$ cat src/rtl/mem_if.sv
// Bus bundle for the LIFO stack: chip select, push/pop select, write data
// and the registered pop data. The master drives operations, the stack is the slave.
interface mem_if #(
    parameter int WIDTH = 8
);
    logic             cs;
    logic             p_p;
    logic [WIDTH-1:0] datain;
    logic [WIDTH-1:0] dataout;

    modport master (
        output cs,
        output p_p,
        output datain,
        input  dataout
    );

    modport slave (
        input  cs,
        input  p_p,
        input  datain,
        output dataout
    );
endinterface

$ cat src/rtl/mem.sv
// LIFO stack of DEPTH words of WIDTH bits. The stack pointer counts valid
// entries (0..DEPTH). A pop registers the top word onto dataout on the same
// edge. Pushes when full and pops when empty are silently dropped.
module mem #(
    parameter int WIDTH = 8,
    parameter int DEPTH = 16
) (
    input  logic  clk,
    input  logic  reset,
    mem_if.slave  bus
);
    localparam int          AW      = $clog2(DEPTH);
    localparam logic [AW:0] SP_FULL = (AW+1)'(DEPTH);
    localparam logic [AW:0] SP_ONE  = (AW+1)'(1);

    typedef enum logic [1:0] {
        OP_NONE,
        OP_PUSH,
        OP_POP
    } op_e;

    logic [WIDTH-1:0] stack_q [DEPTH];
    logic [AW:0]      sp_q, sp_d;
    logic [WIDTH-1:0] dataout_q, dataout_d;
    logic             empty, full;
    op_e              op;
    logic [AW-1:0]    wr_addr, rd_addr;

    // Decode the operation for this edge and compute next pointer / output.
    // NOTE: every signal gets a default first so no path leaves it unassigned,
    // which would otherwise infer a latch.
    always_comb begin
        empty     = (sp_q == '0);
        full      = (sp_q == SP_FULL);
        op        = OP_NONE;
        sp_d      = sp_q;
        dataout_d = dataout_q;
        // Below DEPTH the low bits of sp address the next free slot; at
        // sp == DEPTH the low bits wrap to 0 so subtracting one gives DEPTH-1.
        wr_addr   = sp_q[AW-1:0];
        rd_addr   = sp_q[AW-1:0] - AW'(1);

        if (bus.cs) begin
            if (bus.p_p && !full) begin
                op = OP_PUSH;
            end else if (!bus.p_p && !empty) begin
                op = OP_POP;
            end
        end

        case (op)
            OP_PUSH: sp_d = sp_q + SP_ONE;
            OP_POP: begin
                sp_d      = sp_q - SP_ONE;
                dataout_d = stack_q[rd_addr];
            end
            default: ;
        endcase
    end

    // Pointer and output register with asynchronous active-low reset.
    // NOTE: sequential state uses non-blocking assignments so every flop
    // samples the pre-edge values regardless of statement order.
    always_ff @(posedge clk or negedge reset) begin
        if (!reset) begin
            sp_q      <= '0;
            dataout_q <= '0;
        end else begin
            sp_q      <= sp_d;
            dataout_q <= dataout_d;
        end
    end

    // Stack storage write port; writes are blocked while reset is asserted.
    // NOTE: the storage array is deliberately not reset -- with sp at 0 its
    // contents are unreachable, and leaving it unreset lets it map to RAM.
    always_ff @(posedge clk) begin
        if (reset && op == OP_PUSH) begin
            stack_q[wr_addr] <= bus.datain;
        end
    end

    assign bus.dataout = dataout_q;

endmodule

$ cat src/flat_wrapper.sv
// flat-port wrapper written by rule: the top's interface ports become plain ports
module mem_flat 
#(
    parameter int WIDTH = 8,
    parameter int DEPTH = 16
)
  (clk, reset, bus_cs, bus_p_p, bus_datain, bus_dataout);
  mem_if #(.WIDTH(WIDTH)) bus_i ();
  input  logic clk;
  input  logic reset;
  input wire logic [$bits(bus_i.cs)-1:0] bus_cs;
  input wire logic [$bits(bus_i.p_p)-1:0] bus_p_p;
  input wire logic [$bits(bus_i.datain)-1:0] bus_datain;
  output wire logic [$bits(bus_i.dataout)-1:0] bus_dataout;
  assign bus_i.cs = bus_cs;
  assign bus_i.p_p = bus_p_p;
  assign bus_i.datain = bus_datain;
  assign bus_dataout = bus_i.dataout;
  mem #(.WIDTH(WIDTH), .DEPTH(DEPTH)) u_core (.clk(clk), .reset(reset), .bus(bus_i));
endmodule
$ cat config.mk
export PLATFORM = asap7
export DESIGN_NAME = mem_flat
export DESIGN_NICKNAME = d
export VERILOG_FILES = /design/src/rtl/mem_if.sv /design/src/rtl/mem.sv /design/src/flat_wrapper.sv
export SDC_FILE = /design/constraint.sdc
export NUM_CORES = 1
export LEC_CHECK = 0
export ABC_AREA = 1
export BUFFER_PORTS_ARGS = -buffer_cell BUFx2_ASAP7_75t_R
export CAP_MARGIN = 20
export CORE_MARGIN = 2.5
export CORE_UTILIZATION = 55
export CORNER = BC
export CTS_CLUSTER_DIAMETER = 50
export DETAILED_ROUTE_END_ITERATION = 8
export PLACE_DENSITY = 0.77
export SLEW_MARGIN = 10
export SYNTH_ARGS = -nofsm -noshare
export SYNTH_HDL_FRONTEND = slang
export SYNTH_SLANG_ARGS = --single-unit
export TNS_END_PERCENT = 30
$ cat constraint.sdc
# times in ps, capacitances in fF
create_clock -name clk -period 525 [get_ports clk]
set_input_delay 105 -clock clk [delete_from_list [all_inputs] [get_ports clk]]
set_output_delay 105 -clock clk [all_outputs]
set_load 10 [all_outputs]
==> results of run 1 <==
-- layer usage --
layer,share of wire,vias to the layer above,track usage
M7,0,-,0
M6,0,0,0
M5,0.015,0,0.01406
M4,0.086,29,0.01751
M3,0.50,383,0.1482
M2,0.40,4295,0.1793
M1,-,3013,-
-- critical path, delay by kind of cell, from the launching register on --
kind	cells	cell delay (ps)
and+or+nand+nor	7	194
DFF	1	39
buffers and inverters	1	35
AOI/OAI and AO/OA	1	19
-- where the power goes --
| part | internal [mW] | total [mW] | leakage, nW | switching, mW |
|---|---|---|---|---|
| registers | 0.772 | 0.844 | 21.8 | 0.0725 |
| clock network | 0.284 | 0.465 | 5.51 | 0.181 |
| logic | 0.417 | 1.34 | 44.3 | 0.928 |
| total | 1.47 | 2.65 | 71.7 | 1.18 |
-- layout by cell type (no fill, tap or decap) --
cell	count
NOR2x1	274
AOI21x1	164
INVx1	148
DFFHQNx1	128
AOI22x1	48
NAND3x1	33
NAND2x1	32
BUFx2	21
NAND2x2	16
BUFx10	16
BUFx3	14
OAI21x1	13
DFFASRHQNx1	13
TIEHIx1	13
AO21x1	9
NOR2x2	5
XOR2x2	5
BUFx12	4
INVx5	4
INVx3	3
INVx2	3
NOR3x1	3
AND2x2	3
BUFx6f	3
AND3x1	2
BUFx24	2
INVx6	2
BUFx12f	2
OAI22x1	1
BUFx4	1
-- through the flow --
| stage | instance area (um^2) | std cells |
|---|---|---|
| finish | 127.7 | 1091 |
| global route | 127.7 | 1091 |
| CTS | 127.5 | 1090 |
| detailed placement | 121.6 | 1058 |
| global placement | 121.0 | 1055 |
| floorplan | 120.1 | 975 |
-- area by class of cell --
type                            count  area [um^2]  area share
Clock inverter                      8       0.7873    0.006164
Inverter                          152        6.721     0.05262
Clock buffer                       24        5.088     0.03984
Sequential cell                   141        42.25      0.3308
Timing Repair Buffer               39        3.805     0.02979
Multi-Input combinational cell    608        65.42      0.5122
Tie cell                           13       0.5686    0.004452
Tap cell                          106        3.091     0.02420
-- registers in the layout (all words and copies together) (netlist names) --
register            cells
u_core.stack_q        128
u_core.sp_q             5
u_core.bus.dataout      8
-- cells by family after synthesis --
group / synth area share
simple gates: 0.3014
compound gates: 0.2390
buf+inv: 0.09913
flops: 0.3534
xor+xnor: 0.006706
other cells: 0.0003658
-- worst max-delay path by stage --
| stage | startpoint | end | slack [ps] | depth (start not counted) |
|---|---|---|---|---|
| 6_report | u_core.sp_q[1] | u_core.stack_q[8][5] | 201 | 9 |
| 5_1_grt | u_core.sp_q[1] | u_core.stack_q[8][5] | 194 | 9 |
| 4_1_cts | u_core.sp_q[1] | u_core.stack_q[9][1] | 207 | 9 |
| 3_5_place_dp | bus_cs | u_core.stack_q[4][2] | 204 | 8 |
| 3_3_place_gp | bus_cs | u_core.stack_q[8][7] | 204 | 8 |
| 2_1_floorplan | bus_cs | u_core.stack_q[15][0] | 281 | 7 |
==> metrics.txt, run 1 <==
Synth Flop Type DFFHQNx1; synth cell count leaders NOR2x1 (274), AOI21x1 (164), INVx1 (148), DFFHQNx1 (128), AOI22x1 (48); CTS resizes 0; cell area power density 20,780 nW/um^2; reg2reg path depth 9; Routability Congestion around 0.56; Critical Path RT roughly 580 ps; number of antenna diodes 0; R2R Path Start u_core.sp_q[1]; path type of the worst min-delay path reg -> reg; Pins Over Slew Limit 0; first-pass GRT wire length 3.672 mm; Area contributors post-synth DFFHQNx1 (31%), NOR2x1 (20%), AOI21x1 (16%); FF+latch count, synth between 100 and 150; Rows 53; Synth cell types 24; Tmin final approximately 320 ps; Die Y-Extent between 15 and 20 um; CTS Hold Buffers Added 0; Post-CTS Setup Inserts 0; Peak supply drop roughly 0.0065 V; CTS root buf BUFx4; final worst slack 201.3 ps; M2 WL 925 um; FFs w/ async S/R, synth 0.09220; Relative slew margins 0.5253; R2R Setup Slk 201 ps; DRT Pass-1 Iters 3; DR vias 7,720; slowest cell on the critical path NAND2x2; placed wire-length estimate 1.537 mm; crit-path max FO 27; Peak Freq 3089 MHz; max incr delay on CP 50 ps; dpl ws 203.7 ps; Layout area overhead 6.828%; most common cell in the netlist NOR2x1; IO buf count 19; critical hold path startpoint u_core.stack_q[9][6]; gr usage total 0.07428; total negative slack 0 ps; hold path depth 3; status finished clean; Congestion Overflow GR 0; Critical Path AT 376 ps; Yosys top cell by area DFFHQNx1; Syn Inst Count roughly 960; crit path cell chain BUFx3 -> NAND2x2 -> NOR2x2 -> AOI21x1 -> NAND2x2 -> NOR2x2 -> NAND2x2 -> NOR2x1 -> NOR2x1; H-tree Lvls 4; Tcrit/Tclk final 0.6166; die width between 15 and 20 um; IO Count 20; M3 wire len 1.162 mm; DR DRC count 0; crit path kind reg -> reg; CTS tree built; number of max-cap violations 0; RSZ-0062 raised after global routing false; total power 2.655 mW; leakage power 71.66 nW; initial core utilization 0.5689; Die ar. 389.8 um^2; Mapped Area approximately 120 um^2; final wirelength roughly 2.3 mm; vias in the first global route just under 7,000; worst-skew pair later-pin latency 63 ps; M4 WL slightly below 200 um; Num CTS Buffers 17; reg2reg end u_core.stack_q[8][5]; Final Setup Violations 0; Core ar. 210.2 um^2; 1st-iter DRT viols approximately 150; post-synth top area share 0.3122; Final #Nets 984; Worst Skew 3.981 ps; Fillers 1,103; CP Launch Type flop; Hold Path End u_core.stack_q[9][6]; hold_ws 46.51 ps; post-synthesis area per instance 0.1242 um^2; CTS Buffer Depth 2; crit end category flop; most used cell, CP NAND2x2; Routed WL per cell ~2.1 um; Vias/cell 7.076; sequential fraction of the synthesis area 0.3534; remaining antenna violation count 0; Clock Sinks 141; Worst Tran Pin Value about 150 ps; final hold viol count 0; yosys warns 1; largest net degree at the start of global routing 36; ratio of cells with drive above 1 in the final layout 0.1056; Clock Pin Slew Worst Setup and Hold Paths 13 ps; final core occ 0.6077
Power figures use the tool's default switching activity.
==> run 2, diff against run 1 <==
ABC_AREA = 0   (was 1)
PLACE_DENSITY = 0.8   (was 0.77)
clock period = 280 ps   (was 525 ps; I/O delays follow)
==> run 2 against run 1 <==
  * Combinational power up 37%
  * Synthesized cell count down 19%
  * Setup slack worse by 180 ps
  * Flip-flop and latch count unchanged
  * Count of clock-buffer cells in the layout up 2
  * First-iteration DRC count up 71%
  * Register-to-register slack worse by 180 ps
  * Area after synthesis down 17%
  * Clock power up 85%
  * Final cell count down 19%
  * Critical path depth down 4
  * Global-route usage down 0.58 points
  * Largest power group unchanged
==> metrics.txt, run 2 <==
Layout area overhead 6.428%; M3 wire len 924 um (-20%); final core occ 0.6103 (+0.002596); Worst Tran Pin Value 114.5 ps (-37.44 ps); CTS Hold Buffers Added 0 (unchanged); post-synthesis area per instance 0.1276 um^2 (+2.7%); Core ar. 172.9 um^2 (-18%); vias in the first global route 5,817 (-14%); commonest non-fill, non-tap cell in the layout NAND2x1; area post-placement 99.60 um^2 (-18%); Synth cell types 34 (+42%); Clock Sinks 141 (unchanged); footprint of the multi-input gates 47.78 um^2 (-27%); most common cell in the netlist NAND2x1; crit path kind reg -> reg; Syn Inst Count 777 (-19%); total negative slack 0 ps (unchanged); design area 105.5 um^2 (-17%); number of max-cap violations 0 (unchanged); yosys warns 1 (unchanged); CP Launch Type flop; Fillers 867 (-21%); crit-path max FO 36 (+33%); DRT Pass-1 Iters 4 (+1); sequential fraction of the synthesis area 0.4262 (+0.07287); Vias/cell 7.397 (+4.5%); IO buf count 19 (unchanged); CTS Buffer Depth 2 (unchanged); slowest cell on the critical path DFFASRHQNx1; FF+latch area 42.25 um^2 (unchanged); IO Count 20 (unchanged); CTS root buf BUFx4; H-tree Lvls 4 (unchanged); Peak supply drop 0.008390 V (+29%); final wirelength 1.908 mm (-18%); Die ar. 339.5 um^2 (-13%); Routed WL per cell 2.153 um (+1.1%); M2 WL 732 um (-21%); Die Y-Extent 18.43 um (-6.7%); remaining antenna violation count 0 (unchanged); initial core utilization 0.5735 (+0.004580); leakage power 65.07 nW (-9.2%); FFs w/ async S/R, synth 0.09220 (unchanged); Critical Path RT 337 ps (-239 ps); final worst slack 26.04 ps (-175.3 ps); Pins Over Slew Limit 0 (unchanged); placed wire-length estimate 1.272 mm (-17%); Num CTS Buffers 17 (unchanged); Worst Skew 4.061 ps (+0.08035 ps); cell area power density 41,270 nW/um^2 (+99%); Routability Congestion 0.6055 (+8.9%); Rows 48 (-9.4%); gr usage total 0.06843 (-0.005842); Synth Flop Type DFFHQNx1; CTS resizes 0 (unchanged); ratio of cells with drive above 1 in the final layout 0.3013 (+0.1957); dpl ws 31.97 ps (-171.8 ps); Yosys top cell by area DFFHQNx1; Post-CTS Setup Inserts 0 (unchanged); Mapped Area 99.13 um^2 (-17%); Tcrit/Tclk final 0.9070 (+0.2904); synth cell count leaders NAND2x1 (133), DFFHQNx1 (128), AO21x1 (82), INVx1 (80), OA21x2 (79); FF+latch count, synth 141 (unchanged); Critical Path AT 311 ps (-64 ps); RSZ-0062 raised after global routing false; R2R Setup Slk 26 ps (-175 ps); Final Setup Violations 0 (unchanged); M4 WL 208 um (+4.5%); Tmin final 254.0 ps (-69.73 ps); Final #Nets 789 (-20%); post-route insts no fill 886 (-19%); first-pass GRT wire length 3.006 mm (-18%); Clock Pin Slew Worst Setup and Hold Paths 12 ps (about the same); die width 18.43 um (-6.7%); Inst Count DP 853 (-19%); max incr delay on CP 67 ps (+17 ps); most frequent cells in the layout NAND2x1 (133), DFFHQNx1 (128), AO21x1 (82); number of antenna diodes 0 (unchanged); DR DRC count 0 (unchanged); post-synth top area share 0.3765 (+0.06437); Congestion Overflow GR 0 (unchanged); DR vias 6,554 (-15%); Relative slew margins 0.6423 (+0.1170); path type of the worst min-delay path in -> reg; status finished clean; most flop-heavy register u_core.stack_q; Peak Freq 3938 MHz (+27%); largest net degree at the start of global routing 42 (+17%); final hold viol count 0 (unchanged); crit end category flop; crit path cell chain INVx2 -> AND4x1 -> BUFx3 -> NAND2x1 -> OA21x2; CTS tree built; max reg flops 128 (unchanged); Area contributors post-synth DFFHQNx1 (38%), NAND2x1 (12%), OA211x2 (8.5%); worst-skew pair later-pin latency 63 ps (about the same); 1st-iter DRT viols 251 (+71%)
run 2: changes by cell type after synthesis, moves of 33 or more:
cell     delta
AO21x1     +73
AOI21x1   -164
AOI22x1    -47
INVx1      -68
NAND2x1   +101
NOR2x1    -223
OA211x2    +72
OA21x2     +79
OR3x1      +33
run 2: metrics by stage:
step,total power [mW],hold slack [ps]
5_1_grt,4.475,3.674
3_3_place_gp,3.487,43.21
6_report,4.354,6.145
4_1_cts,4.350,0.7428
2_1_floorplan,3.354,39.10
3_5_place_dp,3.503,43.07
run 2: kinds of logic (layout without fill, tap and decap cells):
kind of cell    Yosys count  after routing  synth area share
buf+inv                 145            146           0.09134
xor+xnor                  7              7           0.01133
simple gates            246            246            0.2274
compound gates          237            237            0.2433
other cells               1             13         0.0004412
flops                   141            141            0.4262
run 2: worst paths after layout:
check | start | to | cells past startpoint
worst min-delay path | bus_cs | u_core.sp_q[4] | 2
worst max-delay path | u_core.sp_q[0] | u_core.stack_q[1][7] | 5
worst min register to register | u_core.sp_q[4] | u_core.sp_q[4] | 1
min in group asynchronous | reset | u_core.bus.dataout[7] | 2
worst max register to register | u_core.sp_q[0] | u_core.stack_q[1][7] | 5
max in group asynchronous | reset | u_core.sp_q[1] | 2
run 2: layer usage:
layer	track usage	share of wire	vias to the layer above
M3	0.1355	0.48	380
M4	0.02336	0.11	34
M5	0.01603	0.022	0
M2	0.1571	0.38	3575
M1	-	-	2565
M6	0	0	0
M7	0	0	-
run 2: critical path, delay by kind of cell (launching register included):
kind | cells | cell delay, ps
flip-flops | 1 | 67
AO/OA/AOI/OAI | 1 | 24
AND/OR/NAND/NOR | 2 | 68
buffers and inverters | 2 | 82
run 2: layout make-up:
| class | count | area share |
|---|---|---|
| clock buffer | 26 | 0.05086 |
| clock inverter | 6 | 0.004422 |
| inverter | 81 | 0.03372 |
| multi-input combinational | 490 | 0.4529 |
| sequential | 141 | 0.4005 |
| tap | 96 | 0.02653 |
| tie | 13 | 0.005390 |
| timing repair buffer | 33 | 0.02570 |
run 2: power by group:
part           leakage (nW)  internal [mW]  switching, mW
clock network          5.44          0.545          0.313
logic                  40.2          0.982          0.854
registers              19.5           1.39          0.270
==> run 3, diff against run 2 <==
CORE_ASPECT_RATIO = 0.5   (was default)
CORE_UTILIZATION = 56   (was 55)
PLACE_DENSITY = 0.81   (was 0.8)
==> run 3 against run 2 <==
  * Final cell count is 3.3% lower
  * Die area grew 1.1%
  * Clock power grew 2.6%
  * Count of clock-buffer cells in the layout down 4
  * Critical endpoint is now u_core.stack_q[13][5]
  * First-iteration DRC count decreased by 40%
  * Worst hold slack got worse by 0.85 ps
  * Register-to-register slack better by 13 ps
  * Sequential share of layout area decreased by 0.10 points
  * Clock skew increased by 2.1 ps
  * Core utilization grew 0.46 points
  * Cell area grew 0.26%
==> metrics.txt, run 3 (synthesis gave the netlist of run 2 again) <==
slowest cell on the critical path DFFASRHQNx1; Worst Tran Pin Value 117.0 ps (+2.518 ps); 1st-iter DRT viols 150 (-40%); Critical Path RT 336 ps (about the same); placed wire-length estimate 1.191 mm (-6.4%); max incr delay on CP 55 ps (-12 ps); IO Count 20 (unchanged); M2 WL 752 um (+2.7%); largest net degree at the start of global routing 68 (+62%); Pins Over Slew Limit 0 (unchanged); number of antenna diodes 0 (unchanged); clock power share 0.201 (+0.004); initial core utilization 0.5763 (+0.002817); P_int 2.912 mW (-0.16%); gr usage total 0.06590 (-0.002538); crit path cell chain INVx2 -> AND4x1 -> BUFx3 -> NAND2x1 -> OA21x2; Num CTS Buffers 17 (unchanged); final worst slack 38.64 ps (+12.60 ps); sequential power share 0.377 (-0.004); CP Launch Type flop; die width 23.82 um (+29%); ratio of cells with drive above 1 in the final layout 0.3004 (-0.0008856); crit end category flop; Die ar. 343.1 um^2 (+1.1%); Peak Freq 4143 MHz (+5.2%); CTS resizes 0 (unchanged); Congestion Overflow GR 0 (unchanged); number of max-cap violations 0 (unchanged); vias in the first global route 5,883 (+1.1%); Routed WL per cell 2.186 um (+1.5%); final wirelength 1.873 mm (-1.8%); Worst Skew 6.120 ps (+2.059 ps); final hold viol count 0 (unchanged); RSZ-0062 raised after global routing false; FF+latch area 42.25 um^2 (unchanged); first-pass GRT wire length 2.980 mm (-0.86%); Layout area overhead 6.707%; DR vias 6,675 (+1.8%); Relative slew margins 0.6344 (-0.007867); Gate power share 0.422 (about the same); Final Setup Violations 0 (unchanged); Critical Path AT 298 ps (-14 ps); cell area power density 41,390 nW/um^2 (+0.28%); DR top layer M5; max reg flops 128 (unchanged); switch share 0.3348 (+0.004658); total negative slack 0 ps (unchanged); DR DRC count 0 (unchanged); CTS tree built; H-tree Lvls 4 (unchanged); Clock Sinks 141 (unchanged); Final #Nets 788 (-0.13%); footprint of the multi-input gates 47.78 um^2 (unchanged); remaining antenna violation count 0 (unchanged); crit-path max FO 36 (unchanged); IO buf count 19 (unchanged); NetSw 1.466 mW (+2.0%); Peak supply drop 0.01066 V (+27%); Die Y-Extent 14.41 um (-22%); commonest non-fill, non-tap cell in the layout NAND2x1; Tcrit/Tclk final 0.8620 (-0.04499); DRT Pass-1 Iters 4 (unchanged); crit path kind reg -> reg; status finished clean; most frequent cells in the layout NAND2x1 (133), DFFHQNx1 (128), AO21x1 (82); leakage power 65.31 nW (+0.37%); Tmin final 241.4 ps (-12.60 ps); most flop-heavy register u_core.stack_q; dpl ws 41.66 ps (+9.692 ps); Post-CTS Setup Inserts 0 (unchanged); CTS Buffer Depth 2 (unchanged); Rows 34 (-29%); path type of the worst min-delay path in -> reg; Fillers 807 (-6.9%); M4 WL 166 um (-20%); Core ar. 172.0 um^2 (-0.49%); CTS root buf BUFx4; Routability Congestion 0.5462 (-9.8%); Clock Pin Slew Worst Setup and Hold Paths 13 ps (about the same); worst-skew pair later-pin latency 64 ps (about the same); Vias/cell 7.789 (+5.3%); M3 wire len 923 um (-0.11%)
[run 3: cell count changes in the layout (fill, tap and decap cells not counted), sizes merged]
cell / delta
CKINVDC: +4
BUF: -5
[run 3: worst max-delay path, delay by kind of cell (launching register included)]
kind	cells	cell delay [ps]
AO/OA/AOI/OAI	1	25
buffers and inverters	2	75
flip-flops	1	55
AND/OR/NAND/NOR	2	70
[run 3: final cells by class]
cell class | count | share of cell area
Timing Repair Buffer | 32 | 0.02702
Tie cell | 13 | 0.005376
Multi-Input combinational cell | 490 | 0.4517
Clock buffer | 22 | 0.04673
Inverter | 81 | 0.03363
Clock inverter | 10 | 0.01737
Tap cell | 68 | 0.01875
Sequential cell | 141 | 0.3994
[run 3: final timing paths]
kind                       cells past startpoint  slack (ps)               endpoint            from
setup reg to reg                               5          39  u_core.stack_q[13][5]  u_core.sp_q[0]
max in group asynchronous                      3         225         u_core.sp_q[2]           reset
hold / removal                                 2           5         u_core.sp_q[4]          bus_cs
hold reg to reg                                1          44         u_core.sp_q[4]  u_core.sp_q[4]
setup / recovery                               5          39  u_core.stack_q[13][5]  u_core.sp_q[0]
min in group asynchronous                      2          13  u_core.bus.dataout[4]           reset
[run 3: metal layers]
metal	global-route usage	vias to the layer above
M3	0.1332	364
M5	0.01425	0
M1	-	2563
M6	0	0
M2	0.1583	3707
M4	0.01175	41
M7	0	-
[run 3: power by group through the flow]
stage / combinational [mW] / sequential [mW] / clock (mW)
6_report: 1.85 / 1.65 / 0.880
5_1_grt: 1.92 / 1.67 / 0.906
4_1_cts: 1.84 / 1.65 / 0.881
3_5_place_dp: 1.83 / 1.67 / 0
3_3_place_gp: 1.82 / 1.67 / 0
2_1_floorplan: 1.72 / 1.64 / 0
[run 3: timing repair]
item	in CTS	in global routing
hold buffers	1	0
setup endpoints to repair	0	0
hold endpoints to repair	1	0
[run 3: per-stage QoR]
stage | area [um^2] | instances | power, mW | utilization | hold WS [ps]
after floorplan | 99.65 | 789 | 3.354 | - | 39.10
after global placement | 98.93 | 824 | 3.487 | 0.5751 | 43.23
after detailed placement | 98.93 | 824 | 3.506 | 0.5751 | 43.23
after CTS | 105.8 | 857 | 4.374 | 0.6149 | 5.258
after global routing | 105.8 | 857 | 4.496 | 0.6149 | 4.153
final | 105.8 | 857 | 4.378 | 0.6149 | 5.294
